`src/rtl/id_ex_stage.sv`:
```
// id_ex_stage: decode-to-execute pipeline stage.
//
// Purpose:
//   Drives the register file read addresses from the instruction in ID and forwards a
//   same-cycle WB write onto the operands. Generates the RV32I immediate and detects
//   load-use hazards, inserting a bubble and stalling ID. Captures operands and control
//   into the ID/EX pipeline register that EX consumes.
//
// Ports:
//   clk, rst             rising-edge clock, synchronous active-high reset
//   id_valid/pc/instr    instruction currently held in ID
//   rs1_addr, rs2_addr   register file read addresses (instr[19:15], instr[24:20])
//   rs1_data, rs2_data   register file read data
//   wb_we/rd/data        register file write port driven by WB this cycle
//   ex_stall             EX cannot accept; hold the ID/EX register
//   flush                taken branch/jump; kill the ID->EX transfer
//   id_stall             hold PC and the IF/ID register
//   ex_*                 ID/EX pipeline register contents
module id_ex_stage #(
  parameter int unsigned WID_DATA = 32,
  parameter int unsigned WID_ADD  = 5
) (
  input  logic                clk,
  input  logic                rst,
  input  logic                id_valid,
  input  logic [31:0]         id_pc,
  input  logic [31:0]         id_instr,
  output logic [WID_ADD-1:0]  rs1_addr,
  output logic [WID_ADD-1:0]  rs2_addr,
  input  logic [WID_DATA-1:0] rs1_data,
  input  logic [WID_DATA-1:0] rs2_data,
  input  logic                wb_we,
  input  logic [WID_ADD-1:0]  wb_rd,
  input  logic [WID_DATA-1:0] wb_data,
  input  logic                ex_stall,
  input  logic                flush,
  output logic                id_stall,
  output logic                ex_valid,
  output logic [31:0]         ex_pc,
  output logic [WID_DATA-1:0] ex_rs1_val,
  output logic [WID_DATA-1:0] ex_rs2_val,
  output logic [31:0]         ex_imm,
  output logic [WID_ADD-1:0]  ex_rd,
  output logic [6:0]          ex_opcode,
  output logic [2:0]          ex_funct3,
  output logic                ex_funct7b5,
  output logic                ex_is_load,
  output logic                ex_reg_we
);

  localparam logic [6:0] OpLoad   = 7'b0000011;
  localparam logic [6:0] OpMisc   = 7'b0001111;
  localparam logic [6:0] OpImm    = 7'b0010011;
  localparam logic [6:0] OpAuipc  = 7'b0010111;
  localparam logic [6:0] OpStore  = 7'b0100011;
  localparam logic [6:0] OpOp     = 7'b0110011;
  localparam logic [6:0] OpLui    = 7'b0110111;
  localparam logic [6:0] OpBranch = 7'b1100011;
  localparam logic [6:0] OpJalr   = 7'b1100111;
  localparam logic [6:0] OpJal    = 7'b1101111;
  localparam logic [6:0] OpSystem = 7'b1110011;

  logic [6:0]          opcode;
  logic [WID_ADD-1:0]  rd;
  logic                uses_rs1;
  logic                uses_rs2;
  logic                is_load;
  logic                reg_we;
  logic [31:0]         imm;
  logic [WID_DATA-1:0] rs1_fwd;
  logic [WID_DATA-1:0] rs2_fwd;
  logic                hz;

  assign opcode   = id_instr[6:0];
  assign rd       = WID_ADD'(id_instr[11:7]);
  assign rs1_addr = WID_ADD'(id_instr[19:15]);
  assign rs2_addr = WID_ADD'(id_instr[24:20]);

  // Decode: register usage, control bits and immediate.
  always_comb begin
    uses_rs1 = !(opcode inside {OpLui, OpAuipc, OpJal});
    uses_rs2 = opcode inside {OpOp, OpStore, OpBranch};
    is_load  = (opcode == OpLoad);
    reg_we   = (rd != '0) && !(opcode inside {OpStore, OpBranch});
    imm      = '0;
    case (opcode)
      OpLoad, OpImm, OpJalr, OpSystem, OpMisc: begin
        imm = {{20{id_instr[31]}}, id_instr[31:20]};
      end
      OpStore: begin
        imm = {{20{id_instr[31]}}, id_instr[31:25], id_instr[11:7]};
      end
      OpBranch: begin
        imm = {{19{id_instr[31]}}, id_instr[31], id_instr[7], id_instr[30:25],
               id_instr[11:8], 1'b0};
      end
      OpLui, OpAuipc: begin
        imm = {id_instr[31:12], 12'b0};
      end
      OpJal: begin
        imm = {{11{id_instr[31]}}, id_instr[31], id_instr[19:12], id_instr[20],
               id_instr[30:21], 1'b0};
      end
      default: imm = '0;
    endcase
  end

  // WB bypass: the register file is read and written in the same cycle, so the
  // write data must be forwarded here. x0 always reads as zero.
  always_comb begin
    if (rs1_addr == '0) begin
      rs1_fwd = '0;
    end else if (wb_we && (wb_rd == rs1_addr)) begin
      rs1_fwd = wb_data;
    end else begin
      rs1_fwd = rs1_data;
    end
    if (rs2_addr == '0) begin
      rs2_fwd = '0;
    end else if (wb_we && (wb_rd == rs2_addr)) begin
      rs2_fwd = wb_data;
    end else begin
      rs2_fwd = rs2_data;
    end
  end

  // Load-use: the load in EX produces its data too late for the instruction in ID.
  assign hz = id_valid && ex_valid && ex_is_load && (ex_rd != '0) &&
              ((uses_rs1 && (ex_rd == rs1_addr)) || (uses_rs2 && (ex_rd == rs2_addr)));

  assign id_stall = (hz || ex_stall) && !rst;

  always_ff @(posedge clk) begin
    if (rst) begin
      ex_valid    <= 1'b0;
      ex_pc       <= '0;
      ex_rs1_val  <= '0;
      ex_rs2_val  <= '0;
      ex_imm      <= '0;
      ex_rd       <= '0;
      ex_opcode   <= '0;
      ex_funct3   <= '0;
      ex_funct7b5 <= 1'b0;
      ex_is_load  <= 1'b0;
      ex_reg_we   <= 1'b0;
    end else if (flush) begin
      // Flush wins over ex_stall: the held instruction is on the wrong path.
      ex_valid   <= 1'b0;
      ex_reg_we  <= 1'b0;
      ex_is_load <= 1'b0;
    end else if (ex_stall) begin
      // Hold everything; a pending hazard is re-evaluated once EX frees up.
    end else if (hz) begin
      // Bubble; payload fields are left as-is since nothing consumes them.
      ex_valid   <= 1'b0;
      ex_reg_we  <= 1'b0;
      ex_is_load <= 1'b0;
    end else begin
      ex_valid    <= id_valid;
      ex_pc       <= id_pc;
      ex_rs1_val  <= rs1_fwd;
      ex_rs2_val  <= rs2_fwd;
      ex_imm      <= imm;
      ex_rd       <= rd;
      ex_opcode   <= opcode;
      ex_funct3   <= id_instr[14:12];
      ex_funct7b5 <= id_instr[30];
      ex_is_load  <= id_valid && is_load;
      ex_reg_we   <= id_valid && reg_we;
    end
  end

endmodule

```
`config.mk`:
```
export PLATFORM = ihp-sg13g2
export DESIGN_NAME = id_ex_stage
export DESIGN_NICKNAME = d
export VERILOG_FILES = /design/src/rtl/id_ex_stage.sv
export SDC_FILE = /design/constraint.sdc
export NUM_CORES = 1
export LEC_CHECK = 0
export BUFFER_PORTS_ARGS = -buffer_cell sg13g2_buf_4
export CAP_MARGIN = 20
export CORE_MARGIN = 24
export CORE_UTILIZATION = 57
export CTS_BUF_LIST = sg13g2_buf_4
export CTS_CLUSTER_SIZE = 6
export DETAILED_ROUTE_END_ITERATION = 7
export PLACE_DENSITY = 0.93
export SLEW_MARGIN = 30
export SYNTH_ARGS = -nofsm -noshare
export SYNTH_HDL_FRONTEND = slang
export SYNTH_SLANG_ARGS = --single-unit
```
`constraint.sdc`:
```
create_clock -name clk -period 3.51 [get_ports clk]
set_input_delay 0.351 -clock clk [delete_from_list [all_inputs] [get_ports clk]]
set_output_delay 0.351 -clock clk [all_outputs]
set_load 0.01 [all_outputs]
```
# Word-level counts from Yosys, hierarchy flattened
# Index checks and enable logic that the tools add are counted.
dict set report word_totals {
  ramBits 0
  word_cells 65
  ff_bits 147
  romBits 0
  inputBits 171
  latchBits 0
  n_memories 0
  output_inout_bits 158
}
dict set report classes {
  n_lt_le_gt_ge 0
  n_reduce_logical 28
  shifts 0
  div 0
  n_mul 0
  bitwise_logic 3
  muxes 8
  n_eq_ne 15
  addsub 0
}
# operator count
set ops {}
lappend ops {{case mux 32 bit (5 select lines)} 1}
lappend ops {{2-to-1 mux 32 bit} 4}
lappend ops {{equality test 7 bit (second input constant)} 4}
lappend ops {{equality test 7 x 6 -> 1 bit (second input constant)} 3}
lappend ops {{equality test 5 bit} 4}
lappend ops {{equality test 7 x 5 -> 1 bit (second input constant)} 2}
lappend ops {{logical AND 1 bit} 12}
lappend ops {{zero test 5 bit} 2}
lappend ops {{nonzero test 5 bit} 2}
lappend ops {{equality test 7 x 2 -> 1 bit (second input constant)} 1}
lappend ops {{equality test 7 x 4 -> 1 bit (second input constant)} 1}
lappend ops {{nonzero test 3 bit} 2}
lappend ops {{OR reduction 5 bit} 1}
lappend ops {{OR reduction 2 bit} 2}
lappend ops {{zero test 1 bit} 3}
lappend ops {{2-to-1 mux 1 bit} 3}
lappend ops {{NOT 1 bit} 3}
lappend ops {{AND reduction 3 bit} 1}
lappend ops {{logical OR 1 bit} 2}
lappend ops {{nonzero test 2 bit} 1}

# Logic depth before layout (Yosys ltp)
# Gate-level depths: netlist of the first run.
dict set report depth {
  word_depth 8
  mapped_depth 13
  ltp_nobuf 6
}

# Least setup slack after synthesis of the first run
# No wires, ideal clock.
dict set report synth_timing {
  path_type {input -> output}
  from {input port id_instr[5]}
  to {output port id_stall}
  slack_ns 1.895
  t_arrival_ns 1.264
  required_ns 3.159
  cell_stages 10
  path_buffers 4
  path_cell_list {buf_8 and2_1 a22oi_1 buf_2 o21ai_1 o21ai_1 buf_4 buf_8 inv_1 a21oi_1}
}
dict set report synth_via {
  elab_chain_cells 8
  elab_cells_between_ends 15
  cone_classes {6 x eq/ne; 9 x reduce/logical}
}
# element line_no
set synth_rtl {}
lappend synth_rtl {{start, declared} 27} ;# input logic [31:0] id_instr,
lappend synth_rtl {{equality test 7 x 6 -> 1 bit, or another cell as far along} 81} ;# uses_rs1 = !(opcode inside {OpLui, OpAuipc, OpJal});
lappend synth_rtl {{nonzero test 3 bit} 81}
lappend synth_rtl {{zero test 1 bit} 81}
lappend synth_rtl {{logical AND 1 bit} 129} ;# ((uses_rs1 && (ex_rd == rs1_addr)) || (uses_rs2 && (ex_rd == rs2_addr)));
lappend synth_rtl {{logical OR 1 bit *} 129}
lappend synth_rtl {{logical AND 1 bit *} 128} ;# assign hz = id_valid && ex_valid && ex_is_load && (ex_rd != '0) &&
lappend synth_rtl {{logical OR 1 bit *} 131} ;# assign id_stall = (hz || ex_stall) && !rst;
lappend synth_rtl {{logical AND 1 bit *} 131}
lappend synth_rtl {{end, declared} 37} ;# output logic id_stall,
# Every way passes the cells marked *; elsewhere a longest branch is shown, timed or not.

# Worst setup path in the final report of the first run
dict set report layout_timing {
  from {register ex_rd[1]}
  to {output port id_stall}
}
dict set report layout_via {
  elab_chain_cells 6
  elab_cells_between_ends 10
  cone_classes {2 x eq/ne; 8 x reduce/logical}
}
# element line_no
set layout_rtl {}
lappend layout_rtl {{start, declared} 43} ;# output logic [WID_ADD-1:0] ex_rd,
lappend layout_rtl {{start signal, assigned} 164} ;# ex_rd <= rd;
lappend layout_rtl {{equality test 5 bit} 129}
lappend layout_rtl {{logical AND 1 bit} 129}
lappend layout_rtl {{logical OR 1 bit} 129}
lappend layout_rtl {{logical AND 1 bit *} 128}
lappend layout_rtl {{logical OR 1 bit *} 131}
lappend layout_rtl {{logical AND 1 bit *} 131}
# Marked as above.

==> summary.txt, run 1 <==
Global routing
  • Global-route wire length before repair: 60500 um
  • Largest net degree at the start of global routing: 17
  • Total Routing Usage GR: about an eighth
  • Initial antenna violation count: 0
  • GRT Residual Overflow: 0
  • Vias in the first global route: approximately 8100

Floorplanning
  • Row count: between 40 and 50
  • # IOs: about 330
  • Die H: between 200 and 250 um
  • Die area: 46200 um^2
  • Initial cell density of the core: 58.6%
  • # Taps: 0
  • Chip width: between 200 and 250 um
  • Core area: ~27000 um^2

Timing
  • Final setup fails: 0
  • Setup TNS: 0 ps
  • RSZ-0062 raised after global routing: false
  • Achievable frequency: 0.459 GHz
  • Clock period minus worst slack: 2180 ps
  • Final hold slack: around 150 ps
  • Worst clock skew: around 15 ps
  • Max-fanout violation count: 1
  • Tcrit/Tclk final: 62.1%
  • Fin. max-slew vios: 0
  • Max_slew headroom: between 80 and 90%
  • Worst-Margin Slew: about 450 ps
  • Final hold viol count: 0

Setup path
  • Crit-path max cell delay: 240 ps
  • Worst path slowest cell: dfrbpq_1
  • Startpoint Class: flop
  • Most Frequent Cell on Critical Path: buf_1
  • Req. time, crit path: between 3000 and 4000 ps
  • WS Path Type: reg2out
  • Endpoint type of the worst setup path: primary output
  • Crit path max fanout: 8
  • Cell Chain, Critical Path: xor2_1 -> nor3_1 -> nand3_1 -> o21ai_1 -> buf_1 -> buf_1 -> inv_1 -> a21oi_1 -> buf_4
  • CP Data Arrival Time: around 1800 ps

Synth
  • Count leader, synth: mux2_1
  • Synth Warn #: 1
  • Share of the synthesized area in the top cell type: a little under half
  • Seq/Total Area, Yosys: 45.4%
  • Mapped Area: about 16000 um^2
  • Post-synth top cells: mux2_1, nor2b_1, dfrbpq_1
  • Seq cells post-synth: 147
  • Synth area leaders: dfrbpq_1, mux2_1, nor2b_1
  • Mapped Avg Cell Area: between 15 and 20 um^2
  • Most used DFF post-synth: dfrbpq_1
  • Post-synth cell types: 34
  • Synth Instances: around 870
  • Cell taking the most area after synthesis: dfrbpq_1

Drt
  • Post-route DRC: 0
  • Pre-antenna DRT Iters: 4
  • DR iter-0 viols: 466
  • Routed WL per cell: 29.7 um
  • Routed wire length: 41900 um
  • Antenna viol nets, final: 0
  • Routed vias: ~7700
  • Vias per inst: 5.44

Clocking
  • # H-tree levels: 5
  • Clock transition at path regs: 50 ps
  • CTS Hold Buffers Added: 0
  • CTS Buf Count: 49
  • Skew-Pair Late Insertion Delay: a little under 400 ps
  • Setup bufs post-CTS: 0
  • Root Buffer: buf_4
  • PostCTS Resize Cnt: 0
  • CTS tree: built
  • Clk sinks: between 100 and 150
  • Clk buf depth: 3

Final layout
  • Inserted Diodes: 0
  • Share of cells above drive strength 1: ~27%
  • Non-Filler Instances: around 1400
  • Final nets: about 1600
  • Layout overhead on the synthesized area: 38.9%

Run status
  • Failing checks: fanout limit
  • Status: finished with violations

Flow run
  • Max-Cap Viols: 0

Placement
  • Inst Count DP: between 1000 and 1500
  • Routability cong.: 0.609
  • PortBufs: 328
  • Hpwl dp: between 30000 and 40000 um

Power
  • Worst vdd ir: between 1500 and 2000 uV
  • Design Power: 3880 uW
  • Lkg Pwr: approximately 0.51 uW
  • Pwr per Cell Area: 176 nW/um^2

Hold path
  • Min-Delay Path Class: in2reg
[layer usage]
metal   share of wire (%)  wire length [um]  track usage, %  vias to the layer above
Metal1                  -                 -               -                     3951
Metal2                 51             21500            29.1                     3515
Metal3                 45             18700            18.7                      196
Metal4                3.9              1650           0.753                        4
Metal5             0.0072                 3               0                        -
[area by class of cell]
cell class | instances | area [um^2]
fillers | 1025 | 5030
flip-flops and latches | 147 | 7200
clock inverters | 13 | 70.8
inverters | 12 | 65.3
tie cells | 147 | 1070
repair buffers | 411 | 5360
multi-input cells | 629 | 7560
clock buffers | 49 | 711
[path summary, 6_finish.rpt]
| kind | start | to | slack, ps | depth (start not counted) |
|---|---|---|---|---|
| worst max register to register | ex_rd[1] | ex_rs2_val[8] | 1370 | 9 |
| worst max-delay path | ex_rd[1] | id_stall | 1330 | 9 |
| worst min-delay path | id_instr[26] | ex_imm[26] | 150 | 3 |
| worst min register to register | ex_imm[25] | ex_imm[25] | 300 | 2 |
[placed cells by master, fill, tap and decap left out, drive strengths merged, types with 24 or more instances in the layout]
cell and n:
tiehi 147, buf 460, mux2 183, nor2b 163, inv 25, and2 80, a21oi 24, nand2 38
o21ai 26, dfrbpq 147
[cells by family (layout without fill, tap and decap cells)]
kind of cell,Yosys count,in the layout,synth area share (%)
simple gates,354,354,20.5
mux,183,183,20.9
compound gates,71,71,4.34
other cells,1,147,0.0457
buf+inv,94,485,6.93
flops,147,147,45.4
xor+xnor,21,21,1.92
[worst max-delay path, delay by kind of cell (launching register included)]
kind                   cells  cell delay (ps)
buffers and inverters      4              570
AO/OA/AOI/OAI              2              280
flip-flops                 1              240
AND/OR/NAND/NOR            2              240
XOR/XNOR                   1              120
[where the power goes]
| part | internal [uW] | switching [uW] |
|---|---|---|
| sequential | 2350 | 29.9 |
| combinational | 314 | 220 |
| clock | 520 | 445 |
| total | 3190 | 695 |
[sequential cells by signal (all words and copies together), names as in the netlist]
signal and cells:
ex_imm 32, ex_pc 32, ex_rs1_val 32, ex_rs2_val 32, ex_opcode 7, ex_rd 5, ex_funct3 3, ex_funct7b5 1
ex_is_load 1, ex_reg_we 1, ex_valid 1
[per-stage QoR]
stage          setup WS (ps)  area (um^2)  utilization, %
2_1_floorplan           1890        16900               -
3_3_place_gp            1310        21300            78.5
3_5_place_dp            1220        21300            78.5
4_1_cts                 1340        22000            81.4
5_1_grt                 1180        22000            81.4
6_report                1330        22000            81.4
(Power assumes the default switching activity.)
==> run 2: changes to the inputs <==
--- a/config.mk
+++ b/config.mk
@@ -8,11 +8,11 @@
 export BUFFER_PORTS_ARGS = -buffer_cell sg13g2_buf_4
 export CAP_MARGIN = 20
 export CORE_MARGIN = 24
-export CORE_UTILIZATION = 57
+export CORE_UTILIZATION = 48
 export CTS_BUF_LIST = sg13g2_buf_4
 export CTS_CLUSTER_SIZE = 6
 export DETAILED_ROUTE_END_ITERATION = 7
-export PLACE_DENSITY = 0.93
+export PLACE_DENSITY = 0.84
 export SLEW_MARGIN = 30
 export SYNTH_ARGS = -nofsm -noshare
 export SYNTH_HDL_FRONTEND = slang
==> constraint.sdc (replaced) <==
create_clock -name clk -period 1.86 [get_ports clk]
set_input_delay 0.186 -clock clk [delete_from_list [all_inputs] [get_ports clk]]
set_output_delay 0.186 -clock clk [all_outputs]
set_load 0.01 [all_outputs]
==> run 2 against run 1 <==
The flow still finishes with violations (fanout limit). Via count rose by 1.2%. Global-route usage fell by 1.2 points. Clock skew fell by 1.5 ps. Critical path type unchanged. Clock-buffer cell count did not move. Hold slack got worse by 110 ps. Register-to-register slack got worse by 1100 ps. Largest cell class unchanged. Final cell count rose by 2.6%.
==> summary.txt, run 2 (synthesized netlist as in run 1, its figures left out) <==
Run status
  • Status: finished with violations
  • Failing checks: fanout limit

Clocking
  • Clock transition at path regs: ~40 ps
  • Skew-Pair Late Insertion Delay: between 300 and 400 ps
  • CTS tree: built
  • Clk sinks: roughly 150
  • Clk buf depth: 3
  • Root Buffer: buf_4
  • CTS Buf Count: 49
  • # H-tree levels: 5

Global routing
  • Global-route wire length before repair: 62200 um
  • GRT Residual Overflow: 0
  • Total Routing Usage GR: a little over a tenth
  • Initial antenna violation count: 0
  • Largest net degree at the start of global routing: 17
  • Vias in the first global route: around 8200

Power
  • Worst vdd ir: between 5000 and 6000 uV
  • Design Power: around 7400 uW
  • Lkg Pwr: a little under 0.8 uW
  • Pwr per Cell Area: 325 nW/um^2

Setup path
  • Req. time, crit path: 1670 ps
  • WS Path Type: reg2out
  • WP buf/inv: 4
  • Crit path max fanout: 7
  • Endpoint type of the worst setup path: primary output
  • CP Data Arrival Time: between 1500 and 2000 ps
  • Cell Chain, Critical Path: xor2_1 -> nor3_2 -> nand3_1 -> o21ai_1 -> buf_2 -> buf_8 -> inv_1 -> a21oi_2 -> buf_4
  • Startpoint Class: flop
  • Crit-path max cell delay: between 200 and 250 ps
  • CP top delay family: buffers and inverters
  • Worst path slowest cell: dfrbpq_2

Final layout
  • Final nets: around 1600
  • Commonest non-fill, non-tap cell in the layout: buf_4
  • Layout overhead on the synthesized area: 43.4%
  • Share of cells above drive strength 1: between 20% and 30%
  • Final Instance Area: ~23000 um^2
  • Most frequent cells in the layout: buf_4, mux2_1, nor2b_1
  • Inserted Diodes: 0

Timing
  • Worst-Margin Slew: a little under 500 ps
  • Worst clock skew: about 13 ps
  • Clock period minus worst slack: between 1500 and 2000 ps
  • Fin. max-slew vios: 0
  • Setup TNS: 0 ps
  • Max-fanout violation count: 1
  • Max_slew headroom: between 80% and 90%
  • Achievable frequency: between 0.5 and 0.6 GHz
  • RSZ-0062 raised after global routing: false
  • Final hold viol count: 0
  • Worst setup margin: about 160 ps
  • Tcrit/Tclk final: 91.4%
  • Final setup fails: 0

Hold path
  • Min-Delay Path Class: in2reg

Drt
  • Routed vias: 7759
  • DR iter-0 viols: roughly 430
  • Routed WL per cell: 29.7 um
  • Vias per inst: about 5.4
  • Antenna viol nets, final: 0
  • Pre-antenna DRT Iters: 4
  • Routed wire length: approximately 43000 um
  • Post-route DRC: 0

Flow run
  • Max-Cap Viols: 0

Floorplanning
  • # Taps: 0
  • # IOs: between 300 and 400
  • Initial cell density of the core: roughly half
  • Die area: approximately 53000 um^2
  • Row count: 47
  • Die H: between 200 and 250 um
  • Chip width: 230 um
  • Core area: 32200 um^2

Placement
  • Post-DP Area: between 20000 and 25000 um^2
  • PortBufs: ~330
  • Routability cong.: 0.621
  • Setup WS pre-CTS: approximately 160 ps
  • Hpwl dp: 35700 um
==> run 2: changes by cell type in the layout (fill, tap and decap cells not counted), moves of 4 or more <==
| cell | before | now |
|---|---|---|
| dfrbpq_1 | 147 | 143 |
| dlygate4sd3_1 | 0 | 12 |
| buf_2 | 0 | 10 |
| buf_4 | 377 | 385 |
| buf_1 | 83 | 76 |
| dfrbpq_2 | 0 | 4 |
| buf_8 | 0 | 14 |
==> run 2: final timing paths <==
check                                   from         end  slack (ps)  cells after the start
worst min-delay path            id_instr[22]  ex_imm[22]          40                      3
worst max-delay path                ex_rd[1]    id_stall         160                      9
worst min register to register    ex_imm[11]  ex_imm[11]         300                      2
worst max register to register      ex_rd[0]  ex_imm[22]         240                     10
==> run 2: metrics by stage <==
step                      instances  hold slack, ps  utilization [%]
after floorplan                1017             292                -
after global placement         1364             281             67.2
after global routing           1445            2.91             70.6
after detailed placement       1365             289             67.3
after CTS                      1436            12.1             70.2
final                          1445            39.7             70.6
==> run 2: power breakdown <==
group	total, uW	internal, uW	switching (uW)
clock	1830	982	845
combinational	1070	643	430
sequential	4490	4440	52.9
total	7400	6070	1330
==> run 2: what timing repair did <==
item,4_1_cts,5_1_grt
gates resized for setup,1,9
setup buffers,0,6
pin swaps,1,1
setup endpoints to repair,1,1
hold endpoints to repair,9,5
hold buffers,9,3
==> run 2: cell type report <==
type	count	area, um^2
multi-input combinational	629	7580
inverter	12	65.3
clock inverter	13	70.8
fill	1510	9480
sequential	147	7210
tie	147	1070
timing repair buffer	448	6050
clock buffer	49	711
==> run 2: routing by layer <==
metal	share of wire [%]	global-route usage [%]	wire (um)
Metal5	0.019	0	8
Metal4	2.5	0.226	1080
Metal3	44	16.6	18800
Metal2	54	26.9	23100
==> run 2: worst reg2reg max path, stage delays in order (launching register included) <==
cell and delay [ps]:
dfrbpq_2 220, buf_1 90, xor2_1 110, nor4_2 150
nand4_1 180, nand2b_1 90, buf_1 150, nor3_1 70
buf_1 120, buf_1 170, a22oi_1 130
==> run 3: changes to the inputs <==
--- a/config.mk
+++ b/config.mk
@@ -12,7 +12,7 @@
 export CTS_BUF_LIST = sg13g2_buf_4
 export CTS_CLUSTER_SIZE = 6
 export DETAILED_ROUTE_END_ITERATION = 7
-export PLACE_DENSITY = 0.84
+export PLACE_DENSITY = 0.8
 export SLEW_MARGIN = 30
 export SYNTH_ARGS = -nofsm -noshare
 export SYNTH_HDL_FRONTEND = slang
==> run 3 against run 2 <==
The flow still finishes with violations (fanout limit). Maximum frequency is 1.3% lower. Total power is 0.45% lower. Sequential power hardly changed. Worst setup slack worse by 23 ps. Combinational power hardly changed. Clock power hardly changed. Flip-flop and latch count stayed put. Final cell count is 0.42% lower. Highest routed layer is now Metal4. Critical path depth stayed put. Largest cell class unchanged.
==> summary.txt, run 3 (synthesized netlist as in run 1, its figures left out) <==
Setup path
  • CP Data Arrival Time: 1540 ps
  • WS Path Type: reg2out
  • Req. time, crit path: roughly 1700 ps
  • Crit path max fanout: 5
  • Startpoint Class: flop
  • RR Endpoint: ex_rs2_val[23]
  • Critical Path Start: ex_rd[1]
  • R2R cell count: 10
  • R2R Setup Slk: 180 ps
  • Endpoint type of the worst setup path: primary output
  • Worst r2r src: ex_rd[2]

Floorplanning
  • Initial cell density of the core: about half
  • Row count: 47
  • # IOs: approximately 330
  • Die H: approximately 230 um
  • # Taps: 0
  • Core area: approximately 32000 um^2
  • Chip width: 230 um
  • Die area: between 50000 and 60000 um^2

Timing
  • Final setup fails: 0
  • Final hold viol count: 0
  • Worst-Margin Slew: roughly 540 ps
  • Setup TNS: 0 ps
  • Max_slew headroom: between 70% and 80%
  • Tcrit/Tclk final: between 90% and 100%
  • RSZ-0062 raised after global routing: false
  • Worst setup margin: between 100 and 150 ps
  • Achievable frequency: between 0.5 and 0.6 GHz
  • Worst clock skew: roughly 9.9 ps
  • Max-fanout violation count: 1
  • Clock period minus worst slack: roughly 1700 ps
  • Fin. max-slew vios: 0

Power
  • Gate power share: ~14%
  • Pwr per Cell Area: 327 nW/um^2
  • Flop pwr share: about 61%
  • Worst vdd ir: between 4000 and 5000 uV
  • Internal power: between 6000 and 7000 uW
  • Lkg Pwr: slightly below 0.8 uW
  • Switch share: about 18%
  • Clk pwr share: between 20% and 30%
  • Net Switching: around 1300 uW

Global routing
  • Vias in the first global route: roughly 7900
  • Total Routing Usage GR: approximately a tenth
  • Initial antenna violation count: 0
  • Largest net degree at the start of global routing: 17
  • Global-route wire length before repair: roughly 60000 um
  • GRT Residual Overflow: 0

Run status
  • Status: finished with violations
  • Failing checks: fanout limit

Clocking
  • Clock transition at path regs: approximately 40 ps
  • CTS tree: built
  • Clk sinks: 147
  • Clk buf depth: 3
  • CTS Buf Count: 49
  • # H-tree levels: 5
  • Skew-Pair Late Insertion Delay: 390 ps
  • Root Buffer: buf_4

Drt
  • Vias per inst: 5.23
  • Pre-antenna DRT Iters: 5
  • Routed wire length: 42000 um
  • Post-route DRC: 0
  • Routed vias: around 7500
  • DR iter-0 viols: between 400 and 500
  • Routed WL per cell: 29.2 um
  • Antenna viol nets, final: 0

Final layout
  • Share of cells above drive strength 1: about 28%
  • Most frequent cells in the layout: buf_4, mux2_1, nor2b_1
  • Layout overhead on the synthesized area: 41.9%
  • Commonest non-fill, non-tap cell in the layout: buf_4
  • Final nets: roughly 1600
  • Inserted Diodes: 0
  • Final Instance Area: roughly 23000 um^2

Flow run
  • Max-Cap Viols: 0

Hold path
  • Hold path depth: 4
  • Hold Path End: ex_reg_we
  • Hold path start: ex_stall
  • Min-Delay Path Class: in2reg

Placement
  • PortBufs: 328
  • Post-DP Area: 21500 um^2
  • Routability cong.: just over 0.6
  • Setup WS pre-CTS: between 150 and 200 ps
  • Hpwl dp: roughly 35000 um
==> run 3: what timing repair did <==
item,in CTS,in global routing
endpoints found under the hold margin,8,5
pin swaps,1,1
hold buffers,8,5
resized for setup,1,5
setup buffers,1,4
setup endpoints to repair,1,1
==> run 3: how the worst max path moves through the flow <==
stage	end	slack [ps]	cells after the start
floorplan	ex_rs1_val[2]	470	12
global placement	ex_rs2_val[9]	240	9
detailed placement	ex_rs2_val[21]	190	10
CTS	id_stall	20	9
global route	id_stall	20	9
finish	id_stall	140	9
==> run 3: worst max-delay path, cell delays in order (launching register included) <==
cell,delay (ps)
dfrbpq_2,220
xor2_1,120
nor3_1,120
nand3_1,120
o21ai_1,140
buf_2,120
buf_2,100
inv_1,40
a21oi_2,60
buf_4,120
==> run 3: layout make-up <==
type                            instances  area (um^2)
Clock buffer                           49          711
Sequential cell                       147         7210
Inverter                               12         65.3
Clock inverter                         13         70.8
Tie cell                              147         1070
Fill cell                            1497         9720
Multi-Input combinational cell        629         7570
Timing Repair Buffer                  442         5830
==> run 3: metal layers <==
metal,global-route usage (%),wire length (um),share of wire [%],vias to the layer above
Metal5,0,0,0,-
Metal3,16.4,18700,45,147
Metal4,0,985,2.3,0
Metal1,-,-,-,4017
Metal2,25.9,22300,53,3366
==> run 3: metrics by stage <==
stage	hold slack (ps)	total power, uW	utilization (%)	std cells
2_1_floorplan	292	5070	-	1017
3_3_place_gp	280	5540	66.6	1358
3_5_place_dp	288	5560	66.6	1359
4_1_cts	2.09	7380	69.5	1430
5_1_grt	1.92	7630	69.9	1439
6_report	46.3	7360	69.9	1439
==> run 3: power groups by stage <==
stage	clock network (uW)	registers [uW]	logic [uW]
floorplan	0	4550	515
global placement	0	4540	1000
detailed placement	0	4540	1020
CTS	1850	4490	1030
global route	2010	4500	1120
finish	1820	4490	1040
